--- src/rtl/fdsti_info_reader.sv ---
// fdsti_info_reader: drains per-lane target info FIFOs round-robin and expands
// each {fdssi, ssi, sti, len} entry into len output beats tagged with its lane.
// Latency: first beat one cycle after the pop; backpressure: m_ready stall holds all m_* stable.
//
// Ports:
//   clk, rst          clock, asynchronous active-high reset
//   s_info_valid/_ready/s_info   per-lane FIFO heads (lane j at [j*W +: W])
//   in_finish         upstream has written every entry (pulse or level)
//   m_valid/m_ready   output beat handshake
//   m_fdsti, m_fdssi, m_ssi, m_sti, m_blk, m_last   beat payload
//   done              input finished and every lane drained
module fdsti_info_reader #(
    parameter int O_TAM_WIDTH       = 2,
    parameter int I_FDSSI_WIDTH     = 12,
    parameter int I_SSI_WIDTH       = 8,
    parameter int I_STI_WIDTH       = 8,
    parameter int LWIDTH            = 32,
    parameter int T_INFO_DATA_WIDTH = I_FDSSI_WIDTH + I_SSI_WIDTH + I_STI_WIDTH + LWIDTH
) (
    input  logic                             clk,
    input  logic                             rst,
    input  logic [(2**O_TAM_WIDTH)-1:0]      s_info_valid,
    output logic [(2**O_TAM_WIDTH)-1:0]      s_info_ready,
    input  logic [(2**O_TAM_WIDTH)*T_INFO_DATA_WIDTH-1:0] s_info,
    input  logic                             in_finish,
    output logic                             m_valid,
    input  logic                             m_ready,
    output logic [O_TAM_WIDTH-1:0]           m_fdsti,
    output logic [I_FDSSI_WIDTH-1:0]         m_fdssi,
    output logic [I_SSI_WIDTH-1:0]           m_ssi,
    output logic [I_STI_WIDTH-1:0]           m_sti,
    output logic [LWIDTH-1:0]                m_blk,
    output logic                             m_last,
    output logic                             done
);

    localparam int T = 2 ** O_TAM_WIDTH;

    typedef enum logic {
        S_IDLE = 1'b0,
        S_EMIT = 1'b1
    } state_t;

    state_t                     r_state;
    state_t                     w_state_nxt;
    logic [O_TAM_WIDTH-1:0]     r_rr_ptr;
    logic [O_TAM_WIDTH-1:0]     r_fdsti;
    logic [I_FDSSI_WIDTH-1:0]   r_fdssi;
    logic [I_SSI_WIDTH-1:0]     r_ssi;
    logic [I_STI_WIDTH-1:0]     r_sti;
    logic [LWIDTH-1:0]          r_len;
    logic [LWIDTH-1:0]          r_blk;
    logic                       r_fin;
    logic                       r_done;

    logic                       w_gnt_vld;
    logic [O_TAM_WIDTH-1:0]     w_gnt;
    logic [O_TAM_WIDTH-1:0]     w_idx;
    logic [T_INFO_DATA_WIDTH-1:0] w_ent;
    logic [LWIDTH-1:0]          w_len;
    logic [I_STI_WIDTH-1:0]     w_sti;
    logic [I_SSI_WIDTH-1:0]     w_ssi;
    logic [I_FDSSI_WIDTH-1:0]   w_fdssi;
    logic                       w_take;
    logic                       w_beat;
    logic                       w_at_last;

    // Round-robin search: walk offsets from T-1 down to 0 so the lane closest
    // to r_rr_ptr (smallest offset) is the last, and therefore winning, write.
    always_comb begin
        w_gnt_vld = 1'b0;
        w_gnt     = '0;
        w_idx     = '0;
        for (int i = T - 1; i >= 0; i--) begin
            w_idx = r_rr_ptr + O_TAM_WIDTH'(i);
            if (s_info_valid[w_idx]) begin
                w_gnt_vld = 1'b1;
                w_gnt     = w_idx;
            end
        end
    end

    assign w_ent   = s_info[w_gnt*T_INFO_DATA_WIDTH +: T_INFO_DATA_WIDTH];
    assign w_len   = w_ent[LWIDTH-1:0];
    assign w_sti   = w_ent[LWIDTH +: I_STI_WIDTH];
    assign w_ssi   = w_ent[LWIDTH+I_STI_WIDTH +: I_SSI_WIDTH];
    assign w_fdssi = w_ent[LWIDTH+I_STI_WIDTH+I_SSI_WIDTH +: I_FDSSI_WIDTH];

    // Ready is only offered to a lane that is valid, so ready==handshake.
    assign w_take    = (r_state == S_IDLE) && w_gnt_vld;
    assign w_beat    = (r_state == S_EMIT) && m_ready;
    assign w_at_last = (r_blk == (r_len - LWIDTH'(1)));

    // Gated by rst so no pop is offered while the block is held in reset.
    always_comb begin
        s_info_ready = '0;
        if (!rst && w_take) begin
            s_info_ready[w_gnt] = 1'b1;
        end
    end

    always_ff @(posedge clk or posedge rst) begin
        if (rst) begin
            r_state <= S_IDLE;
        end else begin
            r_state <= w_state_nxt;
        end
    end

    always_comb begin
        w_state_nxt = r_state;
        case (r_state)
            S_IDLE: begin
                // A zero-length entry is popped and dropped without beats.
                if (w_take && (w_len != '0)) begin
                    w_state_nxt = S_EMIT;
                end
            end
            S_EMIT: begin
                if (w_beat && w_at_last) begin
                    w_state_nxt = S_IDLE;
                end
            end
            default: w_state_nxt = S_IDLE;
        endcase
    end

    always_ff @(posedge clk or posedge rst) begin
        if (rst) begin
            r_rr_ptr <= '0;
            r_fdsti  <= '0;
            r_fdssi  <= '0;
            r_ssi    <= '0;
            r_sti    <= '0;
            r_len    <= '0;
            r_blk    <= '0;
            r_fin    <= 1'b0;
            r_done   <= 1'b0;
        end else begin
            r_fin  <= r_fin | in_finish;
            r_done <= r_fin && (r_state == S_IDLE) && (s_info_valid == '0);
            if (w_take) begin
                r_fdsti  <= w_gnt;
                r_fdssi  <= w_fdssi;
                r_ssi    <= w_ssi;
                r_sti    <= w_sti;
                r_len    <= w_len;
                r_blk    <= '0;
                r_rr_ptr <= w_gnt + O_TAM_WIDTH'(1);
            end else if (w_beat && !w_at_last) begin
                r_blk <= r_blk + LWIDTH'(1);
            end
        end
    end

    assign m_valid = (r_state == S_EMIT);
    assign m_last  = (r_state == S_EMIT) && w_at_last;
    assign m_fdsti = r_fdsti;
    assign m_fdssi = r_fdssi;
    assign m_ssi   = r_ssi;
    assign m_sti   = r_sti;
    assign m_blk   = r_blk;
    assign done    = r_done;

endmodule
--- config.mk ---
export PLATFORM = ihp-sg13g2
export DESIGN_NAME = fdsti_info_reader
export DESIGN_NICKNAME = d
export VERILOG_FILES = /design/src/rtl/fdsti_info_reader.sv
export SDC_FILE = /design/constraint.sdc
export NUM_CORES = 1
export LEC_CHECK = 0
export ABC_CLOCK_PERIOD_IN_PS = 3500
export BUFFER_PORTS_ARGS = -buffer_cell sg13g2_buf_2
export CORE_MARGIN = 35
export CORE_UTILIZATION = 55
export DETAILED_ROUTE_END_ITERATION = 10
export HOLD_SLACK_MARGIN = 0.08
export PLACE_DENSITY_LB_ADDON = 0.2
export SLEW_MARGIN = 0
export SYNTH_ARGS = -nofsm -noshare
export SYNTH_HDL_FRONTEND = slang
export SYNTH_SLANG_ARGS = --single-unit
--- constraint.sdc ---
create_clock -name clk -period 3.5 [get_ports clk]
set_clock_uncertainty 0.05 [all_clocks]
set_input_delay 0.35 -clock clk [delete_from_list [all_inputs] [get_ports clk]]
set_output_delay 0.35 -clock clk [all_outputs]
set_load 0.05 [all_outputs]
== Word level (Yosys, flattened, before mapping) ==
Index checks and enable logic that the tools add are counted.
Word-level totals
  flip-flop bits (word level): 99
  logic and storage cells: 66
Cells by class
  $add $sub $neg: 6
  multipliers: 1
  $lt $le $gt $ge: 6
  equal/unequal tests: 1
  shift-type cells: 1
  multiplexer cells: 24
  bitwise operators: 2
  reductions and logical operators: 15
Operators with widths (number)
  240-bit by 9-bit indexed part select with 60-bit output: 1
  32-bit 2-to-1 mux: 2
  32-bit by 1-bit adder with 32-bit output, second input constant: 1
  32-bit == test: 1
  32-bit nonzero test: 1
  32-bit by 1-bit subtractor with 32-bit output, second input constant: 1
  2-bit by 3-bit < comparator with 1-bit output, second input constant: 5
  1-bit 2-to-1 mux: 11
  1-bit logical AND: 10
  1-bit binary-select mux with 2-bit select: 4
  2-bit 2-to-1 mux: 4
  2-bit by 4-bit multiplier with 6-bit output, second input constant: 1
  2-bit by 1-bit adder with 2-bit output, second input constant: 2
  2-bit adder, second input constant: 2
  4-bit logical NOT: 1
  4-bit 2-to-1 mux: 1
  1-bit demux with 2-bit select: 1
  2-bit by 1-bit >= comparator with 1-bit output, second input constant: 1
  1-bit logical NOT: 2
  1-bit case mux with 2 select lines: 1
  2-bit nonzero test: 1
  1-bit inverter: 1
  1-bit OR: 1

== Longest topological paths before layout ==
Gate-level depths: netlist (run 1).
  word-level depth: 13
  depth in mapped cells: 14

== Least setup slack after synthesis (run 1) ==
No wires, ideal clock.
  kind: input to output
  from: input s_info_valid[0]
  to: output s_info_ready[2]
  data arrival time: 2.084 ns
  required time: 3.100 ns
  path slack: 1.016 ns
  stages: 9
  path buffers: 3
  cells stage by stage: and2_1 o21ai_1 a21oi_1 nor2_1 buf_2 buf_1 buf_1 inv_1 nor4_1
On the way
  word-level cells in the longest chain between the ends: 11
  elaborated cells between the ends (all ways): 24
  classes of those cells: order compare (2); mux (19); reduce/logical (3)
RTL lines
  start, declared: line 22  | input logic [(2**O_TAM_WIDTH)-1:0] s_info_valid,
  1-bit binary-select mux with 2-bit select: line 76  | if (s_info_valid[w_idx]) begin
  1-bit 2-to-1 mux (not written as such): line 76
  2-bit 2-to-1 mux (4 in series): line 76
  2-bit by 3-bit < comparator with 1-bit output (not written as such) / 2-bit by 1-bit >= comparator with 1-bit output (equally long branches): line 98  | s_info_ready[w_gnt] = 1'b1;
  1-bit logical AND (not written as such): line 98
  1-bit 2-to-1 mux (not written as such): line 98
  1-bit demux with 2-bit select: line 98
  4-bit 2-to-1 mux (*): line 97  | if (!rst && w_take) begin
  end, declared: line 23  | output logic [(2**O_TAM_WIDTH)-1:0] s_info_ready,
Mark *: on every way between the ends. The rest lies on a longest branch, timed or not. The select of a mux whose other input is x is not followed.

== Worst setup path after layout (run 1) ==
  from: register r_len[1]
  to: output m_last
On the way
  word-level cells in the longest chain between the ends: 3
RTL lines
  start, declared: line 51  | logic [LWIDTH-1:0] r_len;
  start signal, assigned: line 147  | r_len <= w_len;
  32-bit by 1-bit subtractor with 32-bit output: line 92  | assign w_at_last = (r_blk == (r_len - LWIDTH'(1)));
  32-bit == test: line 92
  1-bit logical AND: line 157  | assign m_last = (r_state == S_EMIT) && w_at_last;
  end, declared: line 33  | output logic m_last,
Every way passes these cells.

==> results of run 1 <==
-- worst max-delay path by stage --
| stage | end |
|---|---|
| final | m_last |
| after floorplan | s_info_ready[2] |
| after CTS | m_last |
| after global placement | m_last |
| after detailed placement | m_blk[4]$_DFFE_PP0P_ |
| after global routing | m_last |
-- layer usage --
layer | vias up | global-route usage [%] | share of wire, %
Metal2 | 3331 | 21.8 | 42
Metal5 | - | 0 | 0.10
Metal3 | 225 | 21.0 | 55
Metal4 | 11 | 0.224 | 3.0
Metal1 | 3589 | - | -
-- cells by family (layout without fill, tap and decap cells) --
group | after synthesis | count (layout) | synth area share [%]
AOI/OAI and AO/OA | 71 | 71 | 5.26
buffers and inverters | 107 | 445 | 6.57
xor gates and xnor gates | 34 | 34 | 3.63
muxes | 142 | 142 | 27.7
DFF | 99 | 99 | 35.6
and+or+nand+nor | 300 | 300 | 21.1
-- worst register-to-register path: stages, from the launching register on --
cell      delay (ns)
dfrbpq_1        0.24
nor4_2          0.35
and2_1          0.19
buf_1           0.17
buf_1           0.17
nand3_1         0.17
o21ai_1         0.16
a21oi_1         0.09
and4_1          0.10
a21oi_1         0.21
buf_1           0.21
buf_1           0.19
nand4_1         0.19
mux2_1          0.18
-- layout make-up --
cell class                      count  area [µm²]  area share [%]
Clock inverter                     13        70.8           0.414
Inverter                           30         163           0.955
Clock buffer                       17         749            4.38
Multi-Input combinational cell    547        7860            46.0
Timing Repair Buffer              385        3400            19.9
Sequential cell                    99        4850            28.4
-- placed cells by master (no fill, tap or decap), types with 30 or more instances in the layout --
cell        n
nand2_1    45
buf_2     321
mux4_1     60
inv_1      43
buf_1      61
nand4_1    30
mux2_1     81
nor2_1     49
dfrbpq_1   99
nand3_1    38
o21ai_1    37
-- through the flow --
step                      cell area (µm²)  utilization (%)  total power, W  hold WS (ns)  setup WS, ns
after floorplan                     13600                -         0.00356         0.203          1.02
after global placement              16300             68.6         0.00399         0.217         0.933
after detailed placement            16300             68.6         0.00402         0.230         0.788
after CTS                           17100             72.0         0.00507         0.160         0.477
after global routing                17100             72.0         0.00525         0.138         0.259
final                               17100             72.0         0.00507         0.164         0.486
-- registers in the layout, indices dropped and copies added (netlist names) --
register and cells:
m_blk 32, r_len 32, m_fdssi 12, m_ssi 8
m_sti 8, m_fdsti 2, r_rr_ptr 2, done 1
m_valid 1, r_fin 1
-- power breakdown --
group,internal (W),switching [W],total (W)
Sequential,0.00197,0.000235,0.00221
Clock,0.000696,0.000352,0.00105
Combinational,0.000877,0.000937,0.00181
==> run_results.csv, run 1 <==
group,metric,value,unit
setup_path,rr_startpoint,"r_len[1]$_DFFE_PP0P_",
timing,drv_fanout,1,
clock_network,clock_sinks,99,
setup_path,endpoint_kind,"output pin",
die,start_util,57.3,%
timing,worst_pin_slew,0.563,ns
detailed_routing,detail-route-antenna-nets,0,
clock_network,clk_pin_slew,0.03,ns
worst_hold_path,hp-start,"in_finish",
die,die_area,51700,µm²
clock_network,cts_tree,"done",
clock_network,cts_resized,0,
worst_hold_path,min_to,"r_fin$_DFF_PP0_",
synthesis,synth.area.top_cells,"dfrbpq_1, mux4_1, mux2_1",
detailed_routing,vias_per_cell,6.56,
setup_path,path_depth,11,
setup_path,startpoint_type,"flop",
detailed_routing,metal3WireLength,23500,µm
synthesis,seq_area_frac_synth,35.6,%
setup_path,path_cells,"nor4_2, and2_1, buf_1, buf_1, nand3_1, or4_1, a221oi_1, nand4_1, a21o_1, nor2_1, buf_2",
grt,grt_pass1_wl,60100,µm
detailed_routing,drt-total-wl,43000,µm
power,vdd_drop_max,0.00436,V
setup_path,path_class,"flop to output pin",
grt,grt_max_degree,17,
setup_path,cp_slowest_cell,"nor4_2",
grt,overflow,0,
clock_network,numCtsBuffers,17,
timing,max_freq,332,MHz
timing,tns,0,ns
finish,area_growth,25.6,%
synthesis,synth_cells,753,
grt,track_usage,10.7,%
worst_hold_path,min_path_type,"input pin to flop",
setup_path,crit_start,"r_len[1]$_DFFE_PP0P_",
timing,rsz0062_at_grt,"false",
finish,n_antenna_cell,0,
detailed_routing,drc_errors,0,
detailed_routing,first_pass_iters,5,
run_status,status,"complete, but fails checks",
finish,fillCellCount,1088,
clock_network,ctsHoldBuffers,0,
placed_design,gp_congestion,0.703,
synthesis,ys_ff_latch,99,
clock_network,cts_max_path_buffers,2,
synthesis,syn_nets,1001,
placed_design,dp_hpwl,37300,µm
grt,antenna_found_initial,0,
timing,finalCritPeriodShare,86.1,%
setup_path,r2r_cells,13,
clock_network,clk_latency,0.30,ns
setup_path,crit_buf_inv,3,
placed_design,io_buffers,316,
die,die-height,227,µm
flow_run,drv_cap,0,
power,p_leak,536,nW
detailed_routing,metal4WireLength,1280,µm
clock_network,cts-htree-levels,4,
synthesis,mappedNetlistArea,13600,µm²
synthesis,synth_top_area_share,35.6,%
detailed_routing,wl_metal2,18200,µm
synthesis,synth_most_common_cell,"dfrbpq_1",
synthesis,ys.warnings.count,1,
die,std_cell_rows,40,
timing,timing.slew.headroom,77.5,%
setup_path,cp_data_required_time,3.10,ns
clock_network,cts_root_buffer,"buf_8",
timing,fin_crit,3.01,ns
setup_path,slowest_delay,0.35,ns
synthesis,synth.avg_cell_area,18.1,µm²
setup_path,arrival,2.61,ns
setup_path,crit_fanout,8,
power,powerDensity,297,nW/µm²
timing,finalSetupViolCount,0,
detailed_routing,drtIter0Drc,525,
synthesis,ys.flop_type,"dfrbpq_1",
synthesis,yosysTopAreaCell,"dfrbpq_1",
setup_path,cp_common_cell,"buf_1",
finish,nets,1328,
die,tapCellCount,0,
die,die_w,227,µm
die,ios,317,
finish,drive_gt1_share,31.9,%
worst_hold_path,min_delay_path_depth,2,
timing,finalMaxSlewViolations,0,
placed_design,post-place-cells,1061,
finish,finalNonFillerCells,1091,
die,core_area,23700,µm²
detailed_routing,vias,7156,
clock_network,cts_setup_buffers,0,
synthesis,yosysUniqueCellTypes,35,
setup_path,regToRegSetupSlack,0.71,ns
grt,grt_pass1_vias,7474,
timing,final_hold_viol_count,0,
run_status,violations,"fanout limit",
detailed_routing,wl_per_cell,39.4,µm
synthesis,ys_top_cells_by_count,"dfrbpq_1, mux2_1, mux4_1",
setup_path,r2r_end,"m_blk[4]$_DFFE_PP0P_",
setup_path,cpLargestDelayFamily,"simple AND/OR/NAND/NOR gates",
Power figures use the tool's default switching activity.
==> run 2: changes to the inputs <==
- ABC_AREA: default -> 1
- RECOVER_POWER: default -> 50
- SLEW_MARGIN: 0 -> default
==> run 2 against run 1 <==
The flow finishes with violations (fanout limit, setup timing). Worst hold slack better by 0.0015 ns. Total power is 23% higher. First-iteration DRC count is 50% higher. Non-clock buffer count is 52 higher. Clock-buffer cell count stayed put. Cell count is 24% higher. Combinational power is 64% higher. Clock power hardly changed. Synthesized cell count is 25% higher. Critical path depth is 12 higher. Largest cell class unchanged. Utilization is 4.6 points higher. Global-route usage is 0.62 points higher.
==> run_results.csv, run 2 <==
group,metric,value,unit
synthesis,seq_area_frac_synth,39.4,%
synthesis,synth_cells,941,
die,die-height,220,µm
placed_design,dp_hpwl,36800,µm
placed_design,dp_slack,0.111,ns
timing,setup_slack,-0.0729,ns
detailed_routing,first_pass_iters,5,
timing,finalMaxSlewViolations,0,
detailed_routing,vias_per_cell,6.11,
setup_path,startpoint_type,"flop",
synthesis,yosysTopAreaCell,"dfrbpq_1",
timing,drv_fanout,1,
setup_path,slowest_delay,0.20,ns
grt,track_usage,11.4,%
synthesis,synth.avg_cell_area,13.1,µm²
die,start_util,57.5,%
detailed_routing,drtIter0Drc,785,
setup_path,path_class,"flop to output pin",
setup_path,cp_data_required_time,3.10,ns
grt,antenna_found_initial,0,
clock_network,clk_latency,0.30,ns
clock_network,ctsHoldBuffers,0,
synthesis,ys_top_cells_by_count,"nand2_1, inv_1, dfrbpq_1",
timing,tns,-0.0729,ns
worst_hold_path,min_path_type,"input pin to flop",
die,std_cell_rows,38,
synthesis,syn_nets,1189,
setup_path,cp_slowest_cell,"nand4_1",
power,powerDensity,379,nW/µm²
placed_design,io_buffers,316,
detailed_routing,detail-route-antenna-nets,0,
clock_network,clk_pin_slew,0.03,ns
clock_network,cts_tree,"done",
grt,overflow,0,
grt,grt_max_degree,17,
detailed_routing,drc_errors,0,
setup_path,endpoint_kind,"output pin",
synthesis,synth.area.top_cells,"dfrbpq_1, nand2_1, a22oi_1",
finish,final_common_cell,"buf_2",
power,p_leak,422,nW
clock_network,numCtsBuffers,17,
die,die_w,220,µm
detailed_routing,wl_per_cell,32.3,µm
timing,final_hold_viol_count,0,
finish,regArea,4850,µm²
finish,mostFrequentLayoutCells,"buf_2, nand2_1, buf_1, inv_1, dfrbpq_1",
setup_path,crit_fanout,4,
synthesis,ys_ff_latch,99,
setup_path,path_cells,"nor2_2, nand4_1, nor3_2, nand4_1, nor3_2, nand4_1, nor3_2, nand3_1, buf_2, nor2_2, nand2_2, nand2_1, nand2_1, nand2_1, nand3_1, nor3_2, nand3_1, nor3_2, nand3_1, nor2b_1, nand2_2, nor2_2, buf_8",
timing,fin_crit,3.57,ns
finish,multi_input_area,6460,µm²
placed_design,placed_area,15400,µm²
synthesis,yosysUniqueCellTypes,31,
die,tapCellCount,0,
timing,finalCritPeriodShare,102,%
die,core_area,21400,µm²
detailed_routing,drt-total-wl,43700,µm
die,die_area,48300,µm²
clock_network,cts_max_path_buffers,2,
timing,fin_hold_ws,0.165,ns
run_status,status,"complete, but fails checks",
grt,grt_pass1_wl,60400,µm
die,ios,317,
synthesis,synth_most_common_cell,"nand2_1",
synthesis,mappedNetlistArea,12300,µm²
finish,area_growth,33.4,%
flow_run,drv_cap,0,
timing,rsz0062_at_grt,"true",
timing,timing.slew.headroom,83.4,%
grt,grt_pass1_vias,7722,
finish,nets,1589,
setup_path,arrival,3.17,ns
clock_network,cts_root_buffer,"buf_8",
finish,drive_gt1_share,24.3,%
timing,finalSetupViolCount,1,
finish,fillCellCount,1010,
synthesis,ys.flop_type,"dfrbpq_1",
setup_path,crit_buf_inv,2,
synthesis,ys.warnings.count,1,
setup_path,cpLargestDelayFamily,"simple AND/OR/NAND/NOR gates",
clock_network,clock_sinks,99,
clock_network,cts-htree-levels,4,
detailed_routing,vias,8263,
power,vdd_drop_max,0.00984,V
finish,n_antenna_cell,0,
power,total_power,0.00623,W
timing,worst_pin_slew,0.416,ns
finish,design_area,16400,µm²
timing,max_freq,280,MHz
setup_path,cp_common_cell,"nor3_2",
placed_design,gp_congestion,0.621,
run_status,violations,"fanout limit, setup timing",
synthesis,synth_top_area_share,39.4,%
## run 2: cell types whose count changed in the layout (fill, tap and decap cells not counted), sizes merged, moves of 20 or more
cell / previous run / this run
a21oi: 15 / 55
a221oi: 6 / 30
a22oi: 7 / 81
buf: 402 / 454
inv: 43 / 120
mux2: 82 / 1
mux4: 60 / 0
nand2: 45 / 211
nand3: 38 / 92
nand4: 30 / 10
nor2b: 8 / 37
nor4: 31 / 4
xnor2: 19 / 42
## run 2: power breakdown
part	switching, W	total [W]	internal [W]
Sequential	0.000186	0.00221	0.00202
Combinational	0.00203	0.00297	0.000949
Clock	0.000356	0.00105	0.000695
## run 2: stage by stage
step	std cells	util, %
3_3_place_gp	1299	72.0
6_report	1352	76.6
5_1_grt	1352	76.6
2_1_floorplan	941	-
4_1_cts	1336	76.1
3_5_place_dp	1299	72.0
## run 2: layout make-up
| class | instances | share of cell area (%) |
|---|---|---|
| multi-input combinational | 679 | 39.3 |
| timing repair buffer | 437 | 22.6 |
| clock inverter | 13 | 0.431 |
| inverter | 107 | 3.57 |
| sequential | 99 | 29.5 |
| clock buffer | 17 | 4.56 |
## run 2: worst paths after layout
path / slack, ns / cells past startpoint / from / to
setup / recovery: -0.07 / 23 / r_len[0]$_DFFE_PP0P_ / m_last
hold / removal: 0.17 / 2 / in_finish / r_fin$_DFF_PP0_
setup reg to reg: 0.08 / 26 / r_len[0]$_DFFE_PP0P_ / m_blk[13]$_DFFE_PP0P_
hold reg to reg: 0.23 / 2 / r_fin$_DFF_PP0_ / done$_DFF_PP0_
max in group asynchronous: 2.09 / 6 / rst / m_fdssi[7]$_DFFE_PP0P_
min in group asynchronous: 0.41 / 2 / rst / m_sti[5]$_DFFE_PP0P_
## run 2: cells by family after synthesis
logic type	after synthesis	share of synthesized area, %
DFF	99	39.4
AOI/OAI and AO/OA	197	17.1
buffers and inverters	163	8.60
xor gates and xnor gates	45	5.30
and+or+nand+nor	436	29.5
muxes	1	0.147
## run 2: worst reg2reg max path, stage by stage, from the launching register on
cell      delay [ns]
dfrbpq_2        0.19
nor2_2          0.08
nand4_1         0.20
nor3_2          0.18
nand4_1         0.18
nor3_2          0.16
nand4_1         0.18
nor3_2          0.16
nand3_1         0.19
buf_2           0.14
nor2_2          0.08
nand2_2         0.08
nand2_1         0.04
nand2_1         0.05
nand2_1         0.04
nand3_1         0.10
nor3_2          0.11
nand3_1         0.12
nor3_2          0.11
nand3_1         0.10
nor2b_1         0.08
nand2_2         0.11
buf_2           0.15
nand2_2         0.15
buf_2           0.14
nand3_1         0.09
nand2_1         0.04
## run 2: timing repair
| item | 4_1_cts | 5_1_grt |
|---|---|---|
| setup buffers | 7 | 16 |
| pin swaps | 5 | 21 |
| gates resized for setup | 0 | 24 |
| hold endpoints to repair | 0 | 0 |
| setup endpoints to repair | 1 | 33 |
## run 2: metal layers
| metal | vias up | track usage (%) | wire length, µm | share of wire (%) |
|---|---|---|---|---|
| Metal1 | 4087 | - | - | - |
| Metal2 | 3789 | 29.7 | 23200 | 53 |
| Metal3 | 380 | 16.6 | 17800 | 41 |
| Metal4 | 7 | 0.526 | 2640 | 6.0 |
| Metal5 | - | 0 | 74 | 0.17 |
==> run 3: changes to the inputs <==
- ABC_CLOCK_PERIOD_IN_PS: 3500 -> 3000
- CORE_UTILIZATION: 55 -> 46
- clock period: 3.5 -> 3 ns (I/O delays scaled with it)
==> run 3 against run 2 <==
Clock power increased by 15%. The flow still finishes with violations (fanout limit, setup timing). Largest cell class unchanged. Global-route usage decreased by 0.96 points. Total power increased by 18%. Utilization decreased by 11 points. Cell count increased by 2.2%. Clock-buffer cell count unchanged. First-iteration DRC count decreased by 28%. Combinational power increased by 20%. Flip-flop and latch count unchanged. Critical endpoint unchanged. Sequential share of layout area decreased by 1.0 points.
==> run_results.csv, run 3 (synthesis results as in run 2) <==
group,metric,value,unit
finish,nets,1619,
setup_path,arrival,2.98,ns
flow_run,drv_cap,0,
timing,finalMaxSlewViolations,0,
setup_path,cp_data_required_time,2.65,ns
clock_network,cts_root_buffer,"buf_8",
timing,rsz0062_at_grt,"true",
clock_network,numCtsBuffers,17,
clock_network,clock_sinks,99,
timing,tns,-6.21,ns
clock_network,cts_max_path_buffers,2,
grt,overflow,0,
finish,final_common_cell,"buf_2",
detailed_routing,wl_per_cell,32.3,µm
clock_network,ctsHoldBuffers,0,
clock_network,cts-htree-levels,4,
placed_design,gp_congestion,0.600,
worst_hold_path,min_path_type,"input pin to flop",
detailed_routing,drt-total-wl,44600,µm
timing,max_freq,300,MHz
setup_path,rr_startpoint,"r_len[1]$_DFFE_PP0P_",
timing,fin_crit,3.33,ns
die,tapCellCount,0,
setup_path,endpoint,"m_last",
placed_design,post-place-cells,1322,
grt,antenna_found_initial,0,
run_status,status,"complete, but fails checks",
finish,area_growth,38.3,%
finish,design_area,17000,µm²
clock_network,cts_tree,"done",
setup_path,regToRegSetupSlack,-0.21,ns
die,die_w,234,µm
run_status,violations,"fanout limit, setup timing",
detailed_routing,first_pass_iters,5,
detailed_routing,vias,8229,
timing,timing.slew.headroom,88.5,%
timing,finalSetupViolCount,34,
setup_path,r2r_end,"m_blk[16]$_DFFE_PP0P_",
detailed_routing,drc_errors,0,
setup_path,r2r_cells,28,
timing,setup_slack,-0.335,ns
finish,finalNonFillerCells,1382,
grt,track_usage,10.4,%
power,p_leak,655,nW
die,die-height,234,µm
timing,drv_fanout,1,
die,ios,317,
die,start_util,47.5,%
finish,n_antenna_cell,0,
die,std_cell_rows,42,
die,die_area,54600,µm²
timing,finalCritPeriodShare,111,%
setup_path,crit_fanout,4,
setup_path,endpoint_kind,"output pin",
detailed_routing,vias_per_cell,5.95,
placed_design,io_buffers,316,
power,powerDensity,431,nW/µm²
timing,fin_hold_ws,0.132,ns
detailed_routing,detail-route-antenna-nets,0,
power,vdd_drop_max,0.0243,V
setup_path,crit_start,"r_len[1]$_DFFE_PP0P_",
die,core_area,25900,µm²
timing,final_hold_viol_count,0,
detailed_routing,drtIter0Drc,569,
setup_path,path_class,"flop to output pin",
setup_path,startpoint_type,"flop",
grt,grt_max_degree,17,
clock_network,clk_pin_slew,0.03,ns
grt,grt_pass1_vias,8002,
finish,drive_gt1_share,25.8,%
clock_network,clk_latency,0.30,ns
grt,grt_pass1_wl,62700,µm
placed_design,dp_hpwl,38000,µm
finish,mostFrequentLayoutCells,"buf_2, nand2_1, buf_1, inv_1, dfrbpq_1",
placed_design,placed_area,15700,µm²
timing,worst_pin_slew,0.289,ns
-- run 3: cell types whose count changed in the layout (fill, tap and decap cells not counted), sizes merged --
cell | previous run | this run
buf | 454 | 484
-- run 3: worst min path at each step --
stage	depth (start not counted)	endpoint	from	slack [ns]
after global routing	2	r_fin$_DFF_PP0_	in_finish	0.11
after CTS	2	r_fin$_DFF_PP0_	in_finish	0.11
after detailed placement	2	done$_DFF_PP0_	r_fin$_DFF_PP0_	0.23
after global placement	2	done$_DFF_PP0_	r_fin$_DFF_PP0_	0.22
after floorplan	2	done$_DFF_PP0_	r_fin$_DFF_PP0_	0.21
final	2	r_fin$_DFF_PP0_	in_finish	0.13
-- run 3: area by class of cell --
class / count / area, µm²
Sequential cell: 99 / 4850
Fill cell: 1408 / 8880
Multi-Input combinational cell: 679 / 6540
Inverter: 107 / 584
Clock buffer: 17 / 749
Clock inverter: 13 / 70.8
Timing Repair Buffer: 467 / 4240
-- run 3: worst max-delay path, stage by stage (launching register included) --
cell and delay [ns]:
dfrbpq_2 0.18, nor2_2 0.06, nand4_1 0.15, nor3_2 0.12, nand4_1 0.12, buf_2 0.12, nor3_2 0.12, nand4_1 0.16
nor3_2 0.14, nand4_1 0.19, nor3_2 0.13, nand4_1 0.20, nor3_2 0.15, nand3_1 0.12, buf_4 0.11, nand2_1 0.04
nand2_1 0.07, xnor2_1 0.08, nor2b_2 0.13, nand2_2 0.11, nor2_2 0.09, buf_8 0.10
-- run 3: layer usage --
layer / global-route usage [%] / up-vias / routed length (µm)
Metal1: - / 4151 / -
Metal2: 27.0 / 3785 / 24300
Metal5: 0 / - / 3
Metal4: 0.172 / 2 / 2030
Metal3: 15.6 / 291 / 18300
-- run 3: through the flow --
step	power [W]	utilization, %	setup WS (ns)
global placement	0.00610	60.5	0.0377
CTS	0.00738	65.6	-0.287
floorplan	0.00479	-	-0.0413
finish	0.00734	65.7	-0.335
detailed placement	0.00612	60.5	-0.0656
global route	0.00781	65.7	-0.606
-- run 3: what timing repair did --
action | 4_1_cts | 5_1_grt
setup buffers | 31 | 10
setup endpoints to repair | 33 | 34
pin swaps | 12 | 8
gates resized for setup | 46 | 13
-- run 3: power breakdown --
group | internal (W) | total [W] | switching (W)
sequential | 0.00236 | 0.00256 | 0.000201
combinational | 0.00116 | 0.00357 | 0.00241
clock | 0.000811 | 0.00121 | 0.000398
total | 0.00433 | 0.00734 | 0.00301
